File: src/rtl/ps2_host_tx.sv
// PS/2 host-to-device transmitter: inhibits the bus, issues request-to-send,
// shifts a byte out on device clock falls and checks the device acknowledge.
//
// state       | meaning
// S_IDLE      | lines released, waiting for TX_start
// S_INHIBIT   | clock held low for INHIBIT_CYCLES
// S_REQ       | clock and data held low (start bit) for REQ_CYCLES
// S_SEND      | clock released, data bits / parity / stop driven on device falls
// S_ACK       | waiting for the acknowledge fall, data must be low
// S_WAIT_IDLE | waiting for device to release both lines
module ps2_host_tx #(
   parameter int INHIBIT_CYCLES = 6000,
   parameter int REQ_CYCLES     = 100,
   parameter int TIMEOUT_CYCLES = 1000000
) (
   input  logic       Clock_50,
   input  logic       Resetn,
   input  logic [7:0] TX_data,
   input  logic       TX_start,
   input  logic       PS2_clock_I,
   input  logic       PS2_data_I,
   output logic       PS2_clock_oe,
   output logic       PS2_data_oe,
   output logic       TX_busy,
   output logic       TX_done,
   output logic       TX_error
);

   localparam int MAX_AB     = (INHIBIT_CYCLES > REQ_CYCLES) ? INHIBIT_CYCLES : REQ_CYCLES;
   localparam int MAX_CYCLES = (MAX_AB > TIMEOUT_CYCLES) ? MAX_AB : TIMEOUT_CYCLES;
   localparam int TW         = $clog2(MAX_CYCLES) + 1;

   localparam logic [TW-1:0] INH_LAST = TW'(INHIBIT_CYCLES - 1);
   localparam logic [TW-1:0] REQ_LAST = TW'(REQ_CYCLES - 1);
   localparam logic [TW-1:0] TO_LAST  = TW'(TIMEOUT_CYCLES - 1);

   typedef enum logic [2:0] {
      S_IDLE, S_INHIBIT, S_REQ, S_SEND, S_ACK, S_WAIT_IDLE
   } state_t;

   state_t        state, state_nxt;
   logic [TW-1:0] timer, timer_nxt;
   logic [3:0]    bit_idx, bit_idx_nxt;
   logic [7:0]    shift, shift_nxt;
   logic          parity, parity_nxt;
   logic          clock_oe_nxt, data_oe_nxt, busy_nxt, done_nxt, error_nxt;

   logic clk_meta, clk_sync, clk_prev, data_meta, data_sync;
   logic fall, timeout;

   // Synchronisers idle high so reset release never looks like a falling edge
   always_ff @(posedge Clock_50 or negedge Resetn) begin
      if (!Resetn) begin
         clk_meta  <= 1'b1;
         clk_sync  <= 1'b1;
         clk_prev  <= 1'b1;
         data_meta <= 1'b1;
         data_sync <= 1'b1;
      end else begin
         clk_meta  <= PS2_clock_I;
         clk_sync  <= clk_meta;
         clk_prev  <= clk_sync;
         data_meta <= PS2_data_I;
         data_sync <= data_meta;
      end
   end

   assign fall    = clk_prev & ~clk_sync;
   assign timeout = (timer == TO_LAST);

   always_ff @(posedge Clock_50 or negedge Resetn) begin
      if (!Resetn) begin
         state        <= S_IDLE;
         timer        <= '0;
         bit_idx      <= '0;
         shift        <= '0;
         parity       <= 1'b0;
         PS2_clock_oe <= 1'b0;
         PS2_data_oe  <= 1'b0;
         TX_busy      <= 1'b0;
         TX_done      <= 1'b0;
         TX_error     <= 1'b0;
      end else begin
         state        <= state_nxt;
         timer        <= timer_nxt;
         bit_idx      <= bit_idx_nxt;
         shift        <= shift_nxt;
         parity       <= parity_nxt;
         PS2_clock_oe <= clock_oe_nxt;
         PS2_data_oe  <= data_oe_nxt;
         TX_busy      <= busy_nxt;
         TX_done      <= done_nxt;
         TX_error     <= error_nxt;
      end
   end

   always_comb begin
      state_nxt    = state;
      timer_nxt    = timer + TW'(1);
      bit_idx_nxt  = bit_idx;
      shift_nxt    = shift;
      parity_nxt   = parity;
      clock_oe_nxt = PS2_clock_oe;
      data_oe_nxt  = PS2_data_oe;
      busy_nxt     = TX_busy;
      done_nxt     = 1'b0;
      error_nxt    = 1'b0;

      // Falls only restart the timer once the device owns the clock; our own
      // inhibit edge must not disturb the inhibit/request timing.
      if (fall && (state == S_SEND || state == S_ACK || state == S_WAIT_IDLE))
         timer_nxt = '0;

      case (state)
         S_IDLE: begin
            timer_nxt    = '0;
            clock_oe_nxt = 1'b0;
            data_oe_nxt  = 1'b0;
            busy_nxt     = 1'b0;
            if (TX_start && !TX_done && !TX_error) begin
               shift_nxt    = TX_data;
               parity_nxt   = ~^TX_data;
               bit_idx_nxt  = '0;
               clock_oe_nxt = 1'b1;
               busy_nxt     = 1'b1;
               state_nxt    = S_INHIBIT;
            end
         end
         S_INHIBIT: begin
            if (timer == INH_LAST) begin
               timer_nxt   = '0;
               data_oe_nxt = 1'b1;
               state_nxt   = S_REQ;
            end
         end
         S_REQ: begin
            if (timer == REQ_LAST) begin
               timer_nxt    = '0;
               clock_oe_nxt = 1'b0;
               state_nxt    = S_SEND;
            end
         end
         S_SEND: begin
            if (fall) begin
               bit_idx_nxt = bit_idx + 4'd1;
               if (bit_idx < 4'd8)
                  data_oe_nxt = ~shift[bit_idx[2:0]];
               else if (bit_idx == 4'd8)
                  data_oe_nxt = ~parity;
               else begin
                  data_oe_nxt = 1'b0;
                  state_nxt   = S_ACK;
               end
            end
         end
         S_ACK: begin
            if (fall) begin
               if (!data_sync)
                  state_nxt = S_WAIT_IDLE;
               else begin
                  error_nxt = 1'b1;
                  busy_nxt  = 1'b0;
                  state_nxt = S_IDLE;
               end
            end
         end
         S_WAIT_IDLE: begin
            if (clk_sync && data_sync) begin
               done_nxt  = 1'b1;
               busy_nxt  = 1'b0;
               state_nxt = S_IDLE;
            end
         end
         default: state_nxt = S_IDLE;
      endcase

      // Timeout overrides whatever the device-driven states decided
      if (timeout && (state == S_SEND || state == S_ACK || state == S_WAIT_IDLE)) begin
         clock_oe_nxt = 1'b0;
         data_oe_nxt  = 1'b0;
         busy_nxt     = 1'b0;
         done_nxt     = 1'b0;
         error_nxt    = 1'b1;
         state_nxt    = S_IDLE;
      end
   end

endmodule

File: config.mk
export PLATFORM = ihp-sg13g2
export DESIGN_NAME = ps2_host_tx
export DESIGN_NICKNAME = d
export VERILOG_FILES = /design/src/rtl/ps2_host_tx.sv
export SDC_FILE = /design/constraint.sdc
export NUM_CORES = 1
export LEC_CHECK = 0
export BUFFER_PORTS_ARGS = -buffer_cell sg13g2_buf_2
export CAP_MARGIN = 20
export CORE_MARGIN = 22
export CORE_UTILIZATION = 44
export DETAILED_ROUTE_END_ITERATION = 6
export PLACE_DENSITY = 0.73
export SKIP_LAST_GASP = 1
export SLEW_MARGIN = 40
export SYNTH_ARGS = -nofsm -noshare
export SYNTH_HDL_FRONTEND = slang
export SYNTH_SLANG_ARGS = --single-unit
export TNS_END_PERCENT = 1
File: constraint.sdc
create_clock -name Clock_50 -period 1.6 [get_ports Clock_50]
set_clock_uncertainty 0.2 [all_clocks]
set_input_delay 0.32 -clock Clock_50 [delete_from_list [all_inputs] [get_ports Clock_50]]
set_output_delay 0.32 -clock Clock_50 [all_outputs]
set_load 0.01 [all_outputs]
# After elaboration in Yosys (flattened, before gate mapping)
# Index checks and enable logic that the tools add are counted.
[totals]
input_bits = 13
ff_bits = 47
wordCells = 106
[op_classes]
reduce_logical = 21
n_lt_le_gt_ge = 2
mux = 42
n_bitwise = 4
eq_ne = 20
add_sub_neg = 2
[op_table]
columns = ["op", "n"]
rows = [
  ["21-bit two-way mux", 3],
  ["21-bit one-hot mux with 3 select lines", 1],
  ["3-bit two-way mux", 10],
  ["21-bit by 1-bit adder with 21-bit output, second input constant", 1],
  ["21-bit by 13-bit equality test with 1-bit output, second input constant", 1],
  ["21-bit by 20-bit equality test with 1-bit output, second input constant", 1],
  ["21-bit by 7-bit equality test with 1-bit output, second input constant", 1],
  ["1-bit two-way mux", 20],
  ["3-bit one-hot mux with 6 select lines", 1],
  ["3-bit by 2-bit != test with 1-bit output, second input constant", 5],
  ["3-bit != test, second input constant", 3],
  ["4-bit two-way mux", 2],
  ["4-bit one-hot mux with 2 select lines", 1],
  ["8-bit AND reduction", 1],
  ["4-bit nonzero test", 2],
  ["8-bit XNOR reduction", 1],
  ["3-bit by 2-bit equality test with 1-bit output, second input constant", 2],
  ["3-bit equality test, second input constant", 2],
  ["1-bit one-hot mux with 3 select lines", 2],
  ["3-bit AND reduction", 2],
  ["1-bit logical AND", 5],
  ["4-bit by 1-bit adder with 4-bit output, second input constant", 1],
  ["4-bit equality test, second input constant", 1],
  ["3-bit by 4-bit less-than comparator with 1-bit output, second input constant", 1],
  ["other kinds (15)", 21],
]

# Logic depth before layout (Yosys ltp)
# Gate-level depths: netlist (run 1).
[depth]
word_depth = 7
depth_mapped = 8

# Least setup slack after synthesis (run 1)
# OpenSTA, ideal clock, no wires.
[synth_timing]
path_kind = "register -> register"
from = "register timer[0]"
to = "register timer[19]"
setup_slack_ns = 0.134
path_stages_with_launch = 9
path_buffers = 2
required_ns = 1.280
t_arrival_ns = 1.146
setup_ns = 0.120
synth_period_minus_slack_ns = 1.466
path_cell_list = "dfrbpq_1 > and4_1 > buf_4 > nand4_1 > buf_4 > nor3_2 > nand4_1 > xor2_1 > nor2_2"
[synth_between]
elab_chain_cells = 4
[synth_lines]
columns = ["element", "line", "source"]
rows = [
  ["start: declaration", "42", "logic [TW-1:0] timer, timer_nxt;"],
  ["start signal: assignment", "85", "timer <= timer_nxt;"],
  ["21-bit by 1-bit adder with 21-bit output", "99", "timer_nxt = timer + TW'(1);"],
  ["21-bit two-way mux", "111", "if (fall && (state == S_SEND || state == S_ACK || state == S_WAIT_IDLE))"],
  ["21-bit two-way mux, on equally long branches", "137, 130", ""],
  ["21-bit one-hot mux with 3 select lines *", "114", "case (state)"],
  ["net timer_nxt[19]", "42", ""],
]
# Mark *: on every way through the listed nets, which the timed path passes. The rest lies on a longest branch.
# A chain may end at the register's enable or synchronous reset.

# Final worst setup path (run 1)
[layout_timing]
from = "register timer[0]"
to = "register timer[20]"
# The elaborated chain is that of the path after synthesis.

==> flow_summary_export.csv, run 1 <==
group,metric,value,unit
layout,stdcell_area,4930,um2
layout,area.growth.synth_to_final,10.8,%
pwr,p_per_area,420,nW/um2
clock_tree,clk_pin_slew_worst_paths,0.05,ns
setup_path,startpoint_type,"register",
pwr,vdd_ir_drop_max,5.54,mV
timing,drv_fanout,0,
clock_tree,clk_latency,0.23,ns
hold_path,min_path_type,"reg2reg",
setup_path,critical_path.max_fanout,5,
floorplan,dieArea,20900,um2
clock_tree,cts_root_buffer,"buf_4",
setup_path,startpoint,"timer[0]$_DFF_PN0_",
placement,gp_congestion,0.488,
timing,finalHoldViolCount,0,
timing,fin_crit_sh,96.9,%
clock_tree,htreeDepth,3,
pwr,report.power.total,2.07,mW
placement,port_buffers,17,
floorplan,nWellTaps,0,
placement,dpl-instance-area,4700,um2
route,vias,1897,
timing,setup_viol,0,
setup_path,worstSetupPathType,"reg2reg",
route,wl_per_cell,22.0,um
floorplan,die_h,145,um
placement,dpl.hpwl,5.23,mm
floorplan,die_w,145,um
timing,min_period,1.55,ns
timing,tightest_slew,0.310,ns
flow_run,cap_violations,0,
route,ant_nets,0,
outcome,status,"completed",
global_routing,grt_pass1_wl,11.2,mm
clock_tree,cts_max_path_buffers,2,
route,drc,0,
timing,slew_headroom,87.6,%
timing,setup_slack,0.0495,ns
synth,yosys_warnings,1,
route,wl,6.72,mm
route,drtPass1Iterations,4,
synth,ys_seq_elements,47,
timing,grt_setup_unrepaired,"true",
synth,yosysTopAreaCellShare,51.8,%
layout,post-route-util,50.0,%
synth,synthesis.nets,267,
synth,ys_types,33,
global_routing,grt_max_degree,9,
global_routing,grt_pass1_vias,2016,
clock_tree,cts_tree,"done",
floorplan,start_util,45.1,%
clock_tree,cts.sinks,47,
layout,drive_above_1_share,11.5,%
timing,timing.final.max_slew_violations,0,
timing,fmax,0.645,GHz
floorplan,io_pins,18,
floorplan,rows,26,
floorplan,core,9860,um2
route,drt-initial-drc-count,110,
pwr,p_leak,334,nW
synth,synth_area_leaders,"dfrbpq_1 52%, nor2_1 5.4%, xnor2_1 5.2%",
global_routing,grtUsageTotal,4.53,%
synth,synth_top_area_cell,"dfrbpq_1",
timing,holdWs,0.0586,ns
synth,syn_inst,254,
global_routing,antenna_found_initial,0,
global_routing,grt_overflow,0,
synth,synth-seq-area-share,51.8,%
setup_path,end_kind,"register",
layout,fin_nets,319,
setup_path,timing.rr.start,"timer[0]$_DFF_PN0_",
hold_path,hp-start,"clk_sync$_DFF_PN1_",
setup_path,critPathRequiredTime,1.51,ns
setup_path,arrival,1.46,ns
synth,syn_area,4450,um2
placement,pre_cts_ws,0.0403,ns
layout,diodes,0,
synth,syn_avg_cell_area,17.5,um2
clock_tree,cts_buffers,9,
route,via_per_inst,6.22,
-- timing repair --
item,in CTS,in global routing
endpoints found under the setup margin,0,6
endpoints found under the hold margin,4,0
hold buffers,4,0
gates resized for setup,0,1
setup buffers,0,2
-- per-layer routing --
| metal | GRT usage, % | wire length (um) | vias up |
|---|---|---|---|
| Metal1 | - | - | 1009 |
| Metal2 | 10.9 | 3400 | 857 |
| Metal3 | 7.60 | 3180 | 31 |
| Metal4 | 0.0440 | 136 | 0 |
| Metal5 | 0 | 0 | - |
-- power breakdown --
| part | switching (mW) | internal (mW) |
|---|---|---|
| combinational | 0.0325 | 0.0289 |
| clock | 0.239 | 0.208 |
| sequential | 0.00263 | 1.56 |
| total | 0.274 | 1.80 |
-- flip-flops by register name (all words and copies together) (netlist names) --
register,count
TX_done,1
TX_error,1
state,3
clk_prev,1
bit_idx,4
TX_busy,1
parity,1
data_sync,1
clk_sync,1
PS2_data_oe,1
timer,21
clk_meta,1
shift,8
PS2_clock_oe,1
data_meta,1
-- placed cells by master, fill, tap and decap left out --
master,n
dfrbpq_1,47
nor2_1,33
buf_1,25
nand2_1,23
buf_2,21
inv_1,16
xnor2_1,16
o21ai_1,15
xor2_1,11
mux2_1,9
buf_4,9
nand3_1,8
a21oi_1,7
and2_1,7
nor3_1,7
nand4_1,6
nor4_1,6
nand2b_1,6
a22oi_1,6
a21o_1,4
dlygate4sd3_1,4
nor2b_1,2
and4_1,2
nor3_2,2
or3_1,2
a221oi_1,2
and3_1,2
mux4_1,2
nor2_2,1
or4_1,1
or4_2,1
nor4_2,1
or2_1,1
-- cell type report --
cell class	instances	area [um2]
fillers	553	4930
clock inverters	1	5.44
repair buffers	50	437
flip-flops and latches	47	2300
multi-input cells	183	1970
clock buffers	9	131
inverters	15	81.6
-- worst max-delay path: stages, from the launching register on --
cell,delay [ns]
dfrbpq_1,0.23
and4_1,0.20
nand4_1,0.25
nor3_2,0.18
buf_1,0.13
nand2_1,0.07
xor2_1,0.11
nor2_1,0.06
-- worst paths after layout --
path                                          end  slack [ns]  cells after the start
min in group asynchronous  bit_idx[3]$_DFFE_PN0P_        0.14                      1
max                           timer[20]$_DFF_PN0_        0.05                      7
min                            clk_prev$_DFF_PN1_        0.06                      0
max reg2reg                   timer[20]$_DFF_PN0_        0.05                      7
min reg2reg                    clk_prev$_DFF_PN1_        0.06                      0
max in group asynchronous     timer[15]$_DFF_PN0_        0.68                      3
-- per-stage QoR --
stage / std cells / setup TNS (ns)
6_report: 305 / 0
3_5_place_dp: 289 / 0
5_1_grt: 305 / -0.0888
4_1_cts: 303 / 0
3_3_place_gp: 289 / 0
2_1_floorplan: 254 / 0
-- synthesized netlist by cell type, drive strengths merged --
cell type / instances
dfrbpq: 47
nor2: 34
nand2: 23
xnor2: 16
inv: 15
o21ai: 15
xor2: 11
buf: 9
mux2: 9
nor3: 9
nand3: 8
a21oi: 7
and2: 7
nor4: 7
a22oi: 6
nand2b: 6
nand4: 6
a21o: 4
a221oi: 2
and3: 2
and4: 2
mux4: 2
nor2b: 2
or3: 2
or4: 2
or2: 1
-- cell families after synthesis --
| group | count (synthesis) | synth area share, % |
|---|---|---|
| simple gates | 111 | 22.2 |
| buf+inv | 24 | 4.08 |
| compound gates | 34 | 7.75 |
| xor+xnor | 27 | 8.81 |
| flops | 47 | 51.8 |
| mux | 11 | 5.39 |
(Power assumes the default switching activity.)
==> run 2: changes to the inputs <==
--- a/config.mk
+++ b/config.mk
@@ -5,6 +5,7 @@
 export SDC_FILE = /design/constraint.sdc
 export NUM_CORES = 1
 export LEC_CHECK = 0
+export ABC_AREA = 1
 export BUFFER_PORTS_ARGS = -buffer_cell sg13g2_buf_2
 export CAP_MARGIN = 20
 export CORE_MARGIN = 22
==> flow_summary_export.csv, run 2 <==
group,metric,value,unit
global_routing,antenna_found_initial,0,
timing,timing.final.max_slew_violations,0,
synth,synth_comb_area_leader,"simple AND/OR/NAND/NOR gates",
synth,yosysTopAreaCellShare,53.3,%
timing,drv_fanout,0,
synth,ys_seq_elements,47,
floorplan,rows,26,
layout,multi_input_area,1750,um2
synth,yosys_most_used_dff,"dfrbpq_1",
layout,nFillCells,581,
clock_tree,cts_tree,"done",
floorplan,nWellTaps,0,
floorplan,start_util,44.5,%
route,wl,6.84,mm
timing,setup_viol,7,
timing,min_period,1.70,ns
route,ant_nets,0,
placement,dpl-instance-area,4670,um2
hold_path,min_path_type,"reg2reg",
route,drc,0,
outcome,violations,"hold timing, setup timing",
layout,area.growth.synth_to_final,13.2,%
layout,fin_nets,362,
route,drt-initial-drc-count,115,
setup_path,arrival,1.61,ns
layout,drive_above_1_share,13.5,%
synth,yosys_warnings,1,
layout,register_area,2300,um2
synth,synth_area_leaders,"dfrbpq_1 53%, nor2_1 7.7%, inv_1 5.9%",
global_routing,grt_pass1_wl,11.7,mm
timing,slew_headroom,91.3,%
pwr,report.power.total,3.27,mW
timing,tightest_slew,0.218,ns
layout,reg_top3,"timer (21), shift (8), bit_idx (4)",
floorplan,core,9720,um2
clock_tree,cts_buffers,9,
synth,syn_area,4320,um2
clock_tree,cts.sinks,47,
global_routing,grt_max_degree,9,
synth,syn_avg_cell_area,15.0,um2
synth,synthesis.nets,301,
timing,setup_tns,-0.354,ns
timing,setup_slack,-0.0951,ns
synth,syn_inst,288,
timing,fmax,0.590,GHz
layout,final_cell_mix,"48 x inv_1, 46 x dfrbpq_1, 45 x nor2_1, 30 x nand2_1, 27 x buf_1",
synth,synth_top_area_cell,"dfrbpq_1",
timing,grt_setup_unrepaired,"true",
global_routing,grtUsageTotal,5.04,%
clock_tree,cts_max_path_buffers,2,
clock_tree,clk_pin_slew_worst_paths,0.05,ns
floorplan,die_h,143,um
outcome,status,"finished with violations",
floorplan,dieArea,20500,um2
placement,port_buffers,17,
timing,finalHoldViolCount,2,
synth,synthSimpleGateAreaFrac,30.2,%
synth,synth-seq-area-share,53.3,%
setup_path,startpoint_type,"register",
clock_tree,clk_latency,0.23,ns
timing,holdWs,-0.00203,ns
layout,largest_reg_flops,21,
synth,synth_compound_area_share,6.09,%
placement,gp_congestion,0.462,
route,vias,2039,
pwr,p_leak,320,nW
synth,synthMuxAreaShare,1.68,%
layout,regMostFlops,"timer",
floorplan,die_w,143,um
flow_run,cap_violations,0,
clock_tree,cts_root_buffer,"buf_4",
layout,diodes,0,
placement,dpl.hpwl,5.37,mm
synth,synth_common_cells,"47 x dfrbpq_1, 47 x inv_1, 46 x nor2_1",
setup_path,end_kind,"register",
route,wl_per_cell,19.6,um
setup_path,critical_path.max_fanout,4,
layout,stdcell_area,4890,um2
pwr,p_per_area,669,nW/um2
route,via_per_inst,5.86,
timing,fin_crit_sh,106,%
setup_path,worstSetupPathType,"reg2reg",
route,drtPass1Iterations,4,
synth,ys_types,23,
clock_tree,htreeDepth,3,
setup_path,critPathRequiredTime,1.51,ns
synth,synthXorXnorAreaFrac,2.35,%
layout,post-route-util,50.3,%
global_routing,grt_pass1_vias,2091,
global_routing,grt_overflow,0,
pwr,vdd_ir_drop_max,5.93,mV
layout,final_common_cell,"inv_1",
floorplan,io_pins,18,
## run 2: cell types whose count changed in the layout (fill, tap and decap cells not counted), sizes merged, moves of 6 or more
| cell | previous run | this run |
|---|---|---|
| inv | 16 | 49 |
| nand2 | 23 | 33 |
| nor2b | 2 | 8 |
| xor2 | 11 | 1 |
| nor3 | 9 | 29 |
| a21oi | 7 | 16 |
| a22oi | 6 | 0 |
| and2 | 7 | 1 |
| nor2 | 34 | 49 |
| xnor2 | 16 | 6 |
## run 2: report_power, final
group / switching [mW] / internal [mW]
clock: 0.247 / 0.209
sequential: 0.0864 / 1.92
combinational: 0.507 / 0.309
total: 0.840 / 2.43
## run 2: kinds of logic (layout without fill, tap and decap cells)
| group | after synthesis | count (layout) |
|---|---|---|
| xor+xnor | 7 | 7 |
| compound gates | 29 | 29 |
| simple gates | 151 | 151 |
| flops | 47 | 47 |
| mux | 4 | 4 |
| buf+inv | 50 | 110 |
## run 2: final cells by class
cell class                      instances  share of cell area, %
Timing Repair Buffer                   52                   8.94
Inverter                               48                   5.38
Sequential cell                        47                   47.1
Clock buffer                            9                   2.67
Multi-Input combinational cell        191                   35.8
Clock inverter                          1                  0.111
## run 2: worst paths after layout
kind                                     from                  endpoint  slack, ns  cells after the start
max in group asynchronous              Resetn      state[2]$_DFFE_PN0P_       0.70                      3
min in group asynchronous              Resetn  PS2_clock_oe$_DFFE_PN0P_       0.19                      2
setup / recovery           timer[1]$_DFF_PN0_       timer[20]$_DFF_PN0_       -0.1                     10
hold / removal             clk_meta$_DFF_PN1_        clk_sync$_DFF_PN1_     -0.002                      0
hold reg to reg            clk_meta$_DFF_PN1_        clk_sync$_DFF_PN1_     -0.002                      0
setup reg to reg           timer[1]$_DFF_PN0_       timer[20]$_DFF_PN0_       -0.1                     10
## run 2: metrics by stage
step | setup slack, ns | cells | hold slack, ns
global placement | -0.00863 | 331 | -0.0135
CTS | -0.0387 | 345 | 0.000304
floorplan | -0.0354 | 288 | -0.0164
detailed placement | -0.0490 | 331 | -0.0118
global route | -0.243 | 348 | 0.00519
finish | -0.0951 | 348 | -0.00203
## run 2: repair_timing
action                     in CTS  in global routing
hold endpoints to repair        2                  0
hold buffers                    2                  0
resized for setup               0                  4
setup buffers                   2                  3
pin swaps                       1                  5
gates cloned                    0                  0
setup endpoints to repair       7                 16
## run 2: routing by layer
layer   part of all wire (%)  GRT usage [%]  wire [um]  vias to the layer above
Metal1                     -              -          -                     1097
Metal2                    54           13.2       3710                      905
Metal3                    43           7.70       2920                       35
Metal4                   3.0              0        202                        2
Metal5                  0.13              0          9                        -
## run 2: worst max-delay path: stages, from the launching register on
cell and delay (ns):
dfrbpq_1 0.20, nand2_2 0.06, nor3_2 0.14, nand4_1 0.20, nor3_2 0.14, nand4_1 0.17, nor3_2 0.12, buf_2 0.12
nand3_1 0.09, nand2_1 0.05, nor2b_2 0.10
==> run 3: changes to the inputs <==
--- a/config.mk
+++ b/config.mk
@@ -9,9 +9,9 @@
 export BUFFER_PORTS_ARGS = -buffer_cell sg13g2_buf_2
 export CAP_MARGIN = 20
 export CORE_MARGIN = 22
-export CORE_UTILIZATION = 44
+export CORE_UTILIZATION = 40
 export DETAILED_ROUTE_END_ITERATION = 6
-export PLACE_DENSITY = 0.73
+export PLACE_DENSITY = 0.68
 export SKIP_LAST_GASP = 1
 export SLEW_MARGIN = 40
 export SYNTH_ARGS = -nofsm -noshare
==> flow_summary_export.csv, run 3 (synthesized netlist as in run 2, its figures left out) <==
group,metric,value,unit
timing,grt_setup_unrepaired,"true",
route,drc,0,
layout,post-route-util,46.1,%
timing,slew_headroom,90.7,%
placement,place_inst,333,
clock_tree,cts.sinks,47,
setup_path,startpoint,"timer[2]$_DFF_PN0_",
layout,largest_reg_flops,21,
pwr,p_per_area,669,nW/um2
global_routing,grt_max_degree,9,
timing,drv_fanout,0,
clock_tree,htreeDepth,3,
pwr,report.power.total,3.26,mW
layout,area.growth.synth_to_final,13.0,%
layout,drive_above_1_share,11.5,%
floorplan,start_util,40.8,%
hold_path,min_path_type,"reg2reg",
global_routing,grt_overflow,0,
pwr,vdd_ir_drop_max,7.24,mV
route,wl,7.04,mm
setup_path,timing.rr.start,"timer[2]$_DFF_PN0_",
timing,finalHoldViolCount,0,
placement,gp_congestion,0.463,
clock_tree,cts_root_buffer,"buf_4",
clock_tree,cts_tree,"done",
setup_path,worstSetupPathType,"reg2reg",
setup_path,critPathRequiredTime,1.51,ns
route,via_per_inst,5.81,
setup_path,critical_path_buf_inv_count,1,
route,wl_per_cell,20.3,um
timing,timing.final.max_slew_violations,0,
floorplan,dieArea,21900,um2
setup_path,critical_path.max_fanout,5,
floorplan,io_pins,18,
route,ant_nets,0,
layout,diodes,0,
floorplan,rows,27,
setup_path,arrival,1.62,ns
floorplan,die_h,148,um
layout,layoutNonFillerInstCount,347,
flow_run,cap_violations,0,
setup_path,crit_chain,"inv_1 -> nor3_2 -> nand4_1 -> nor3_2 -> nand4_1 -> nor3_2 -> nand3_1 -> nand2_1 -> nor2b_2",
timing,min_period,1.71,ns
hold_path,hp-start,"clk_sync$_DFF_PN1_",
floorplan,core,10600,um2
clock_tree,clk_pin_slew_worst_paths,0.04,ns
layout,fin_nets,361,
layout,reg_top3,"timer (21), shift (8), bit_idx (4)",
layout,regMostFlops,"timer",
setup_path,crit_top_cell,"nor3_2",
timing,holdWs,0.0194,ns
placement,dpl.hpwl,5.61,mm
route,vias,2017,
timing,setup_viol,8,
layout,stdcell_area,4880,um2
clock_tree,cts_setup_buffers,0,
timing,setup_slack,-0.105,ns
timing,tightest_slew,0.234,ns
floorplan,nWellTaps,0,
global_routing,grtUsageTotal,4.79,%
global_routing,grt_pass1_vias,2027,
clock_tree,clk_latency,0.23,ns
outcome,status,"finished with violations",
clock_tree,cts_max_path_buffers,2,
setup_path,end_kind,"register",
pwr,p_leak,373,nW
setup_path,path_delay_family,"simple AND/OR/NAND/NOR gates",
placement,port_buffers,17,
setup_path,slowest_stage,"dfrbpq_1",
placement,dpl-instance-area,4680,um2
layout,final_cell_mix,"48 x inv_1, 47 x dfrbpq_1, 46 x nor2_1, 30 x nand2_1, 28 x buf_1",
layout,final_common_cell,"inv_1",
route,drt-initial-drc-count,88,
setup_path,rrSetupSlack,-0.11,ns
outcome,violations,"setup timing",
setup_path,slowest_delay,0.21,ns
clock_tree,cts_buffers,9,
global_routing,grt_pass1_wl,11.7,mm
floorplan,die_w,148,um
global_routing,antenna_found_initial,0,
timing,fin_crit_sh,107,%
setup_path,startpoint_type,"register",
route,drtPass1Iterations,4,
timing,fmax,0.587,GHz
[run 3: cell types whose count changed in the layout (fill, tap and decap cells not counted), sizes merged]
| cell | delta |
|---|---|
| dlygate4sd3 | +2 |
| buf | -3 |
[run 3: layout make-up]
| type | count | area, um2 |
|---|---|---|
| multi-input cells | 191 | 1740 |
| fillers | 644 | 5700 |
| repair buffers | 51 | 441 |
| inverters | 48 | 263 |
| flip-flops and latches | 47 | 2300 |
| clock buffers | 9 | 131 |
| clock inverters | 1 | 5.44 |
[run 3: worst paths after layout]
check / end / cells past startpoint
max reg2reg: timer[20]$_DFF_PN0_ / 9
max: timer[20]$_DFF_PN0_ / 9
min: clk_prev$_DFF_PN1_ / 0
max in group asynchronous: TX_error$_DFF_PN0_ / 3
min reg2reg: clk_prev$_DFF_PN1_ / 0
min in group asynchronous: timer[2]$_DFF_PN0_ / 1
[run 3: where the power goes]
group	switching (mW)	internal [mW]	total (mW)
sequential	0.0854	1.91	2.00
clock	0.237	0.208	0.446
combinational	0.511	0.308	0.819
total	0.834	2.43	3.26
[run 3: what timing repair did]
item                                    CTS  global route
endpoints found under the setup margin    8            12
hold buffers                              4             0
gates resized for setup                   0             1
endpoints found under the hold margin     4             0
[run 3: metrics by stage]
stage / setup TNS, ns / setup WS (ns)
after global routing: -2.17 / -0.256
final: -0.601 / -0.105
after CTS: -0.652 / -0.111
after global placement: -0.0979 / -0.0380
after detailed placement: -0.377 / -0.0875
after floorplan: -0.0464 / -0.0354
[run 3: per-layer routing]
metal,vias to the layer above,track usage [%],routed length [um]
Metal2,879,12.8,3910
Metal1,1096,-,-
Metal4,0,0,221
Metal3,42,7.08,2900
Metal5,-,0,0
